`config.mk`:
```
export PLATFORM = asap7
export DESIGN_NAME = vga_sync_decoder
export DESIGN_NICKNAME = d
export VERILOG_FILES = /design/src/rtl/vga_sync_decoder.sv
export SDC_FILE = /design/constraint.sdc
export NUM_CORES = 1
export LEC_CHECK = 0
export BUFFER_PORTS_ARGS = -buffer_cell BUFx2_ASAP7_75t_R
export CORE_AREA = 1.5 1.5 13.3 13.5
export CORNER = WC
export CTS_CLUSTER_SIZE = 30
export DETAILED_ROUTE_END_ITERATION = 12
export DIE_AREA = 0 0 14.8 15
export GPL_ROUTABILITY_DRIVEN = 0
export REMOVE_ABC_BUFFERS = 1
export SLEW_MARGIN = 15
export SYNTH_ARGS = -nofsm -noshare
export SYNTH_HDL_FRONTEND = slang
export SYNTH_SLANG_ARGS = --single-unit
export TNS_END_PERCENT = 10
```
`constraint.sdc`:
```
# times in ps, capacitances in fF
create_clock -name i_clk -period 1180 [get_ports i_clk]
set_input_delay 0 -clock i_clk [delete_from_list [all_inputs] [get_ports i_clk]]
set_output_delay 0 -clock i_clk [all_outputs]
set_load 10 [all_outputs]
```
`src/rtl/vga_sync_decoder.sv`:
```
// vga_sync_decoder: measures incoming VGA sync timing, locks on a stable line period and regenerates active-video x/y.
module vga_sync_decoder #(
    parameter int H_START    = 144,
    parameter int H_ACTIVE   = 640,
    parameter int V_START    = 35,
    parameter int V_ACTIVE   = 480,
    parameter int LOCK_LINES = 4,
    parameter int TOL        = 0
) (
    input  logic        i_clk,
    input  logic        i_reset_n,
    input  logic        i_hsync,
    input  logic        i_vsync,
    output logic [9:0]  o_x,
    output logic [9:0]  o_y,
    output logic        o_active,
    output logic        o_locked,
    output logic [11:0] o_line_len,
    output logic [10:0] o_frame_lines,
    output logic        o_new_frame,
    output logic        o_err
);
    localparam int MW = $clog2(LOCK_LINES + 1);
    localparam logic [11:0] TOL_W = 12'(TOL);
    localparam logic [11:0] HS = 12'(H_START);
    localparam logic [11:0] HE = 12'(H_START + H_ACTIVE);
    localparam logic [10:0] VS = 11'(V_START);
    localparam logic [10:0] VE = 11'(V_START + V_ACTIVE);
    typedef enum logic [1:0] {SEARCH, MEASURE, LOCKED} state_t;
    state_t state, state_nx;
    logic hs_q, vs_q, vs_pend, frame_seen, frame_seen_nx, err_nx;
    logic hs_fall, vs_fall, frame_start, h_sat, match, hact, vact;
    logic [11:0] h_cnt, prev_len, len, diff;
    logic [10:0] v_cnt;
    logic [MW-1:0] match_cnt, match_cnt_nx;
    always_comb begin
        hs_fall = hs_q & ~i_hsync;
        vs_fall = vs_q & ~i_vsync;
        frame_start = hs_fall & (vs_pend | vs_fall);
        h_sat = (h_cnt == 12'hfff) & ~hs_fall;
        len = h_cnt + 12'd1;
        diff = (len > prev_len) ? len - prev_len : prev_len - len;
        match = diff <= TOL_W;
        hact = (h_cnt >= HS) && (h_cnt < HE);
        vact = (v_cnt >= VS) && (v_cnt < VE);
        o_active = hact & vact & o_locked & frame_seen;
        o_x = o_active ? 10'(h_cnt - HS) : 10'd0;
        o_y = o_active ? 10'(v_cnt - VS) : 10'd0;
    end
    always_comb begin
        state_nx = state;
        match_cnt_nx = match_cnt;
        frame_seen_nx = frame_seen;
        err_nx = 1'b0;
        case (state)
            SEARCH: begin
                if (hs_fall) begin
                    state_nx = MEASURE;
                    match_cnt_nx = '0;
                end
            end
            MEASURE: begin
                if (h_sat) begin
                    state_nx = SEARCH;
                end else if (hs_fall) begin
                    if (!match) begin
                        match_cnt_nx = '0;
                    end else if (match_cnt == MW'(LOCK_LINES - 1)) begin
                        state_nx = LOCKED;
                        frame_seen_nx = 1'b0;
                    end else begin
                        match_cnt_nx = match_cnt + MW'(1);
                    end
                end
            end
            LOCKED: begin
                if (h_sat) begin
                    state_nx = SEARCH;
                    frame_seen_nx = 1'b0;
                end else if (hs_fall && !match) begin
                    state_nx = MEASURE;
                    match_cnt_nx = '0;
                    frame_seen_nx = 1'b0;
                    err_nx = 1'b1;
                end else if (frame_start) begin
                    frame_seen_nx = 1'b1;
                end
            end
            default: state_nx = SEARCH;
        endcase
    end
    always_ff @(posedge i_clk or negedge i_reset_n) begin
        if (!i_reset_n) begin
            state <= SEARCH;
            hs_q <= 1'b1;
            vs_q <= 1'b1;
            vs_pend <= 1'b0;
            frame_seen <= 1'b0;
            match_cnt <= '0;
            h_cnt <= '0;
            v_cnt <= '0;
            prev_len <= '0;
            o_locked <= 1'b0;
            o_line_len <= '0;
            o_frame_lines <= '0;
            o_new_frame <= 1'b0;
            o_err <= 1'b0;
        end else begin
            state <= state_nx;
            hs_q <= i_hsync;
            vs_q <= i_vsync;
            frame_seen <= frame_seen_nx;
            match_cnt <= match_cnt_nx;
            o_locked <= (state_nx == LOCKED);
            o_new_frame <= frame_start;
            o_err <= err_nx;
            h_cnt <= hs_fall ? 12'd0 : (h_cnt == 12'hfff ? h_cnt : h_cnt + 12'd1);
            vs_pend <= frame_start ? 1'b0 : (vs_pend | vs_fall);
            if (hs_fall) begin
                o_line_len <= len;
                prev_len <= len;
            end
            // a vsync seen anywhere in the line restarts the frame at the next line boundary
            if (frame_start) begin
                o_frame_lines <= v_cnt + 11'd1;
                v_cnt <= '0;
            end else if (hs_fall && v_cnt != 11'h7ff) begin
                v_cnt <= v_cnt + 11'd1;
            end
        end
    end
endmodule

```
Yosys cells after proc, flatten, opt, wreduce, memory -nomap -nowiden --
Cells that the tools add are included. Widths: inputs -> output; s select.
Word-level totals: latch bits 0, register bits after elaboration 58, bits in read-only memories 0, memory bits (writable) 0, input port bits 4, output and inout bits 47, word-level logic and storage cells 99, memories kept 0
Cells by class: bitwise gates (word level) 11, multiply operators 0, divide/modulo/power cells 0, reductions and logical operators 11, muxes and demuxes 35, shift operators 0, add/subtract/negate cells 7, magnitude comparators 6, equal/unequal tests 16
Operators with widths (number):
- $mux 12 | 3
- $sub 12x12->12 | 2
- $mux 11 | 2
- $mux 3 | 7
- $mux 10 | 2
- $ne 2x2->1 const B | 8
- $mux 2 | 7
- $add 12x1->12 const B | 1
- $eq 12x12->1 const B | 1
- $ge 12x8->1 const B | 1
- $gt 12x12->1 | 1
- $le 12x1->1 const B | 1
- $lt 12x10->1 const B | 1
- $add 11x1->11 const B | 1
- $ge 11x6->1 const B | 1
- $lt 11x10->1 const B | 1
- $mux 1 | 11
- $ne 11x11->1 const B | 1
- $sub 10x6->10 const B | 1
- $sub 10x8->10 const B | 1
- $pmux 3 s3 | 1
- $and 1x1->1 | 7
- $reduce_and 7->1 | 1
- $pmux 2 s3 | 1
- other kinds (15) | 22

Depth between registers and ports, before layout --
Gate-level depths: netlist (run 1).
word-level depth 10, gate-level depth with buffers 10, depth with buffers taken out 8

Worst setup path after synthesis (run 1) --
Ideal clock, no wire load.
path kind register to register, start point register h_cnt[4], end point register match_cnt[1], arrival 616.9 ps, library setup time 39.1 ps, path slack 524.0 ps, data required time 1140.9 ps, period minus slack after synthesis 656.0 ps, cell stages (with the launch flop) 11, path buffers 2, cells stage by stage DFFASRHQNx1 > BUFx6f > OR5x1 > BUFx6f > OR3x1 > XOR2x2 > XNOR2x1 > OR5x1 > OR5x1 > OR5x1 > OAI21x1
Between the ends: longest elaborated chain between the ends 8, elaborated cells between the ends (all ways) 19, those cells by class add/sub (3); order compare (2); eq/ne (5); mux (5); bitwise (1); reduce/logical (3)
RTL lines:
- start, declared | line 33 | logic [11:0] h_cnt, prev_len, len, diff;
- start signal, assigned | line 117 | h_cnt <= hs_fall ? 12'd0 : (h_cnt == 12'hfff ? h_cnt : h_cnt + 12'd1);
- $add 12x1->12 | line 41 | len = h_cnt + 12'd1;
- $sub 12x12->12 / $gt 12x12->1 (equally long branches) | line 42 | diff = (len > prev_len) ? len - prev_len : prev_len - len;
- $mux 12 | line 42
- $le 12x1->1 | line 43 | match = diff <= TOL_W;
- $mux 3 / $logic_not 1->1 (equally long branches) | line 66, 80
- $mux 3 / $logic_and 1x1->1 (equally long branches) | line 65, 80
- $mux 3 / $ne 2x2->1 (equally long branches)
- $pmux 3 s3 / $reduce_and 7->1 (equally long branches)
- end signal, assigned | line 113 | match_cnt <= match_cnt_nx;
- end, declared | line 35 | logic [MW-1:0] match_cnt, match_cnt_nx;
Several ways; a longest one is shown, not always the timed one. The select of a mux whose other input is x is not followed. A chain may end at the register's enable or synchronous reset.

Worst setup path in the final report (run 1) --
start point register v_cnt[0], end point output port o_x[1]
Between the ends: longest elaborated chain between the ends 6, elaborated cells between the ends (all ways) 7, those cells by class order compare (2); mux (1); bitwise (3); reduce/logical (1)
RTL lines:
- start, declared | line 34 | logic [10:0] v_cnt;
- start signal, assigned | line 128 | v_cnt <= v_cnt + 11'd1;
- $ge 11x6->1 / $lt 11x10->1 (equally long branches) | line 45 | vact = (v_cnt >= VS) && (v_cnt < VE);
- $logic_and 1x1->1 (*) | line 45
- $and 1x1->1 (*) (3 in series) | line 46 | o_active = hact & vact & o_locked & frame_seen;
- $mux 10 (*) | line 47 | o_x = o_active ? 10'(h_cnt - HS) : 10'd0;
- end, declared | line 14 | output logic [9:0] o_x,
Every way passes the cells marked *; elsewhere a longest branch is shown, timed or not.

==> results of run 1 <==
==> worst max-delay path, cell delays in order (launching register included) <==
cell         delay (ps)
DFFASRHQNx1         145
OA211x2              75
AND2x2               48
OA211x2              61
AOI21x1              24
AOI21x1              20
OR4x1                72
AOI21x1             103
AND2x2               62
BUFx2                59
==> registers in the layout, indices dropped and copies added (netlist names) <==
signal,flops
o_locked,1
prev_len,12
o_new_frame,1
hs_q,1
match_cnt,3
vs_pend,1
state,1
h_cnt,12
frame_seen,1
o_frame_lines,11
vs_q,1
v_cnt,11
o_err,1
==> logic make-up (layout without fill, tap and decap cells) <==
kind of cell,count (synthesis),count (layout),synth area share [%]
AOI/OAI and AO/OA,96,96,18.7
xor gates and xnor gates,29,29,8.58
buffers and inverters,74,121,8.21
DFF,57,57,39.6
other,2,58,0.160
and+or+nand+nor,145,145,24.8
==> metrics by stage <==
| stage | setup WS, ps | hold slack [ps] | std cells | cell area, um^2 |
|---|---|---|---|---|
| 5_1_grt | 382 | 9.06 | 594 | 63.1 |
| 3_5_place_dp | 472 | 9.36 | 568 | 60.7 |
| 2_1_floorplan | 498 | -42.8 | 429 | 54.4 |
| 6_report | 416 | 4.76 | 594 | 63.1 |
| 4_1_cts | 407 | 6.87 | 594 | 63.1 |
| 3_3_place_gp | 480 | 9.14 | 568 | 60.7 |
==> final timing paths <==
kind                              start           end  slack [ps]  cells after the start
setup / recovery               v_cnt[0]        o_x[1]         416                      9
hold / removal                i_reset_n      o_locked           5                      4
setup reg to reg               h_cnt[5]  match_cnt[1]         465                      8
hold reg to reg            match_cnt[2]  match_cnt[2]          85                      1
max in group asynchronous     i_reset_n          hs_q        1043                      4
min in group i_clk              i_vsync          vs_q          15                      5
==> per-layer routing <==
layer  track usage (%)  up-vias  share of wire, %
M7                   0        -                 0
M6                   0        0                 0
M5                2.21        0               2.8
M4                1.72       38               6.9
M3                12.8      172                50
M2                14.2     2223                40
M1                   -     1478                 -
==> area by class of cell <==
cell class | count | share of cell area, %
Sequential cell | 57 | 34.3
Clock inverter | 4 | 0.532
Inverter | 44 | 3.05
Multi-Input combinational cell | 270 | 45.0
Clock buffer | 11 | 1.90
Tap cell | 88 | 4.07
Tie cell | 58 | 4.02
Timing Repair Buffer | 62 | 7.19
==> power by group through the flow <==
stage	Combinational [W]	Sequential [W]	Clock [W]
2_1_floorplan	0.0000474	0.0000470	0
3_3_place_gp	0.0000558	0.0000479	0
3_5_place_dp	0.0000558	0.0000483	0
4_1_cts	0.0000566	0.0000474	0.0000335
5_1_grt	0.0000590	0.0000479	0.0000349
6_report	0.0000565	0.0000474	0.0000331
==> layout by cell type (no fill, tap or decap), types with 3 or more instances in the layout <==
cell type     n
OA21x2       25
AOI21x1      12
AO21x1       36
NAND2x1      13
OR4x1        12
AND3x1       18
DFFASRHQNx1  57
OR2x2        15
BUFx4         9
AND2x2       39
NOR2x1       12
OAI21x1      12
AND4x1        4
NOR3x1        3
TIEHIx1      57
OR5x1         5
OA211x2       5
INVx1        44
XOR2x2       17
BUFx2        62
OR3x1        18
XNOR2x2      10
==> impl_metrics.toml, run 1 <==
[run_status]
outcome = "finished, final reports clean"

[power_and_ir_drop]
power_frac_comb_pct = 41.2
clkPwrFrac_pct = 24.2
seqPwrFrac_pct = 34.6
vdd_ir_drop_max_mv = 0.599
switching_power_w = 0.0000565
switching_share_pct = 41.2
intPower_w = 0.0000798
leakagePower_nw = 754
design_power_total_w = 0.000137
powerDensity_mw_per_mm2 = 2170

[layout]
drive_above_1_share_pct = 38.5
n_antenna_cell = 0
ff_latch_area_um2 = 21.6
final_core_utilization_pct = 45.1
fillers = 765
final_nets = 506
multi_input_comb_area_um2 = 28.4
area.growth.synth_to_final_pct = 15.6

[clock_network]
cts_buffers = 9
postCtsSetupBuffers = 0
clk_path_buf_depth = 2
clock_latency_ps = 90
clock_sinks = 57
cts_tree = "done"
htreeDepth = 3
clk_pin_slew_ps = 33
cts_hold_buffers = 11
cts_root_buf = "BUFx4"
postCtsResizedCells = 0

[detailed_routing]
m2_length_um = 457
dr.pass1.iters = 2
wl_m4_um = 78
wl_m3_um = 562
ant_nets = 0
drtIter0Drc = 86
avgRoutedWirePerCell_um = 1.90
vias_per_cell = 6.58
num_vias = 3911
wl_mm = 1.13
drc = 0

[worst_setup_path]
critical_path_class = "reg2out"
crit_path_max_fanout = 18
critPathCaptureType = "output port"
startpoint_type = "flop"
critPathArrivalTime_ps = 764
critPathRequiredTime_ps = 1180

[global_routing]
grt_first_pass_wirelength_mm = 1.82
grt_overflow = 0
grt_max_degree = 34
grt_usage_pct = 6.36
grt_pass1_vias = 3666

[sta]
setup_violations = 0
rsz0062_at_grt = "false"
finalClockSkew_ps = 6.45
tightest_slew_ps = 238
drv_slew = 0
slew_headroom_pct = 25.7
period_needed_ps = 764
max_freq_mhz = 1310
finalHoldViolCount = 0
finalCritPeriodShare_pct = 64.7
timing.setup.tns_ps = 0

[floorplan]
die_area_um2 = 222
rows = 44
core_um2 = 140
start_util_pct = 39.0
dieWidth_um = 14.8
num_io_pins = 51
die_h_um = 15

[synth]
synthCells = 403
yosys_warnings = 1
synth_cell_types = 36
netlist_top_cells_count = "57 x DFFASRHQNx1, 44 x INVx1, 39 x AND2x2, 36 x AO21x1, 25 x OA21x2"
syn_area_um2 = 54.5
syn_avg_cell_area_um2 = 0.135
ys_top_cells_by_area = "DFFASRHQNx1 40%, AND2x2 6.3%, AO21x1 5.8%"
yosysMostFrequentCell = "DFFASRHQNx1"
async_flop_share_pct = 100
synth_top_area_share_pct = 39.6
synth-seq-cells = 57
synth_top_area_cell = "DFFASRHQNx1"
yosysSeqAreaShare_pct = 39.6
ys.flop_type = "DFFASRHQNx1"

[job]
maxCapViolations = 0

[worst_hold_path]
hold_class = "in2async"

[placement]
hpwl_um = 805
port-buffer-count = 49
Power figures use the tool's default switching activity.
==> inputs of run 2 (changes only) <==
==> constraint.sdc (replaced) <==
# times in ps, capacitances in fF
create_clock -name i_clk -period 630 [get_ports i_clk]
set_input_delay 0 -clock i_clk [delete_from_list [all_inputs] [get_ports i_clk]]
set_output_delay 0 -clock i_clk [all_outputs]
set_load 10 [all_outputs]
==> run 2 against run 1 <==
Combinational power rose by 110%. Clock power rose by 110%. Clock skew decreased by 0.96 ps. First-iteration DRC count up 10%. Via count rose by 2.8%. Routed wire length up 1.9%. Critical endpoint is now o_locked.
==> impl_metrics.toml, run 2 (same netlist as run 1, synthesis figures left out) <==
[clock_network]
htreeDepth = 3
cts_tree = "done"
clk_path_buf_depth = 2
clk_pin_slew_ps = 31
clock_sinks = 57
cts_root_buf = "BUFx4"
cts_buffers = 9
clock_latency_ps = 90

[layout]
final_common_cell = "BUFx2"
area.growth.synth_to_final_pct = 23.4
final_core_utilization_pct = 48.1
final_nets = 546
fin_area_um2 = 67.3
largest_registers = "h_cnt x12, prev_len x12"
final_cells = 635
drive_above_1_share_pct = 43.1
n_antenna_cell = 0
layout_common_cells = "81 x BUFx2, 57 x DFFASRHQNx1, 57 x TIEHIx1, 44 x INVx1, 38 x AND2x2"

[sta]
period_needed_ps = 617
setup_violations = 0
finalCritPeriodShare_pct = 97.9
tightest_slew_ps = 225
drv_slew = 0
max_freq_mhz = 1620
slew_headroom_pct = 29.6
timing.setup.tns_ps = 0
finalClockSkew_ps = 5.49
rsz0062_at_grt = "true"
finalHoldViolCount = 0

[job]
maxCapViolations = 0

[global_routing]
grt_max_degree = 32
grt_pass1_vias = 3761
grt_first_pass_wirelength_mm = 1.85
grt_overflow = 0
grt_usage_pct = 6.57

[placement]
place_inst = 598
port-buffer-count = 49
place_area_um2 = 62.9
hpwl_um = 868

[detailed_routing]
vias_per_cell = 6.33
drc = 0
wl_mm = 1.15
num_vias = 4021
drtIter0Drc = 95
dr.pass1.iters = 2
avgRoutedWirePerCell_um = 1.81
ant_nets = 0

[worst_setup_path]
rr_startpoint = "h_cnt[2]"
crit_path_max_fanout = 7
worstPathCellList = "OR4x1 > BUFx3 > AND3x1 > OR4x1 > OR4x1 > OR5x2 > OR3x1 > OR2x2 > OAI21x1"
r2r_slack_ps = 13
cpMostUsedCell = "OR4x1"
r2r_cells = 9
r2r_end = "o_locked"
critical_path_class = "reg2reg"
critPathArrivalTime_ps = 676
startpoint_type = "flop"
critPathCaptureType = "flop"
critPathRequiredTime_ps = 689
slowest_delay_ps = 101
crit_slowest_cell = "DFFASRHQNx1"

[floorplan]
num_io_pins = 51
dieWidth_um = 14.8
die_area_um2 = 222
core_um2 = 140
rows = 44
start_util_pct = 39.0
die_h_um = 15

[power_and_ir_drop]
leakagePower_nw = 874
vdd_ir_drop_max_mv = 1.12
powerDensity_mw_per_mm2 = 4060

[run_status]
outcome = "finished, final reports clean"

[worst_hold_path]
hold_class = "in2async"
==> run 2: changes by cell type in the layout (fill, tap and decap cells not counted) <==
cell | before | now
BUFx10 | 1 | 2
BUFx6f | 0 | 10
BUFx3 | 1 | 10
AND2x4 | 0 | 1
AND2x2 | 39 | 38
INVx4 | 1 | 0
BUFx4f | 0 | 2
BUFx2 | 62 | 81
BUFx8 | 0 | 1
==> run 2: worst max-delay path by stage <==
stage,slack (ps),to,start
floorplan,-52,match_cnt[1],h_cnt[5]
global placement,16,o_locked,h_cnt[3]
detailed placement,10,o_locked,h_cnt[2]
CTS,2,o_y[3],v_cnt[2]
global route,-3,o_locked,h_cnt[0]
finish,13,o_locked,h_cnt[2]
==> run 2: final cells by class <==
class / count / area [um^2]
clock buffers: 13 / 1.57
clock inverters: 3 / 0.248
fillers: 758 / 72.6
inverters: 44 / 1.92
multi-input cells: 270 / 28.4
flip-flops and latches: 57 / 21.6
well taps: 88 / 2.57
tie cells: 58 / 2.54
repair buffers: 102 / 8.40
==> run 2: critical path, delay by kind of cell (launching register included) <==
family	cells	cell delay, ps
AO/OA/AOI/OAI	1	13
buffers and inverters	1	49
flip-flops	1	101
AND/OR/NAND/NOR	7	421
==> run 2: routing by layer <==
layer / up-vias / part of all wire (%) / wire length, um / track usage (%)
M6: 0 / 0 / 0 / 0
M5: 0 / 3.0 / 35 / 2.49
M7: - / 0 / 0 / 0
M1: 1559 / - / - / -
M4: 43 / 7.9 / 91 / 1.91
M2: 2227 / 41 / 471 / 15.3
M3: 192 / 48 / 553 / 12.4
==> run 2: repair_timing <==
| item | in CTS | in global routing |
|---|---|---|
| setup buffers | 6 | 4 |
| endpoints found under the hold margin | 34 | 0 |
| pin swaps | 2 | 6 |
| hold buffers | 11 | 0 |
| setup endpoints to repair | 19 | 22 |
| resized for setup | 28 | 15 |
==> run 2: through the flow <==
step / setup slack, ps / hold WS (ps) / total power [W]
CTS: 2.21 / 9.54 / 0.000273
finish: 13.3 / 4.62 / 0.000273
global route: -2.96 / 6.07 / 0.000284
detailed placement: 9.89 / 10.1 / 0.000199
global placement: 16.2 / 9.26 / 0.000198
floorplan: -52.5 / -42.8 / 0.000176
==> run 2: where the power goes <==
group          internal (W)  switching (W)
registers         0.0000741     0.00000816
clock network     0.0000375      0.0000321
logic             0.0000544      0.0000658
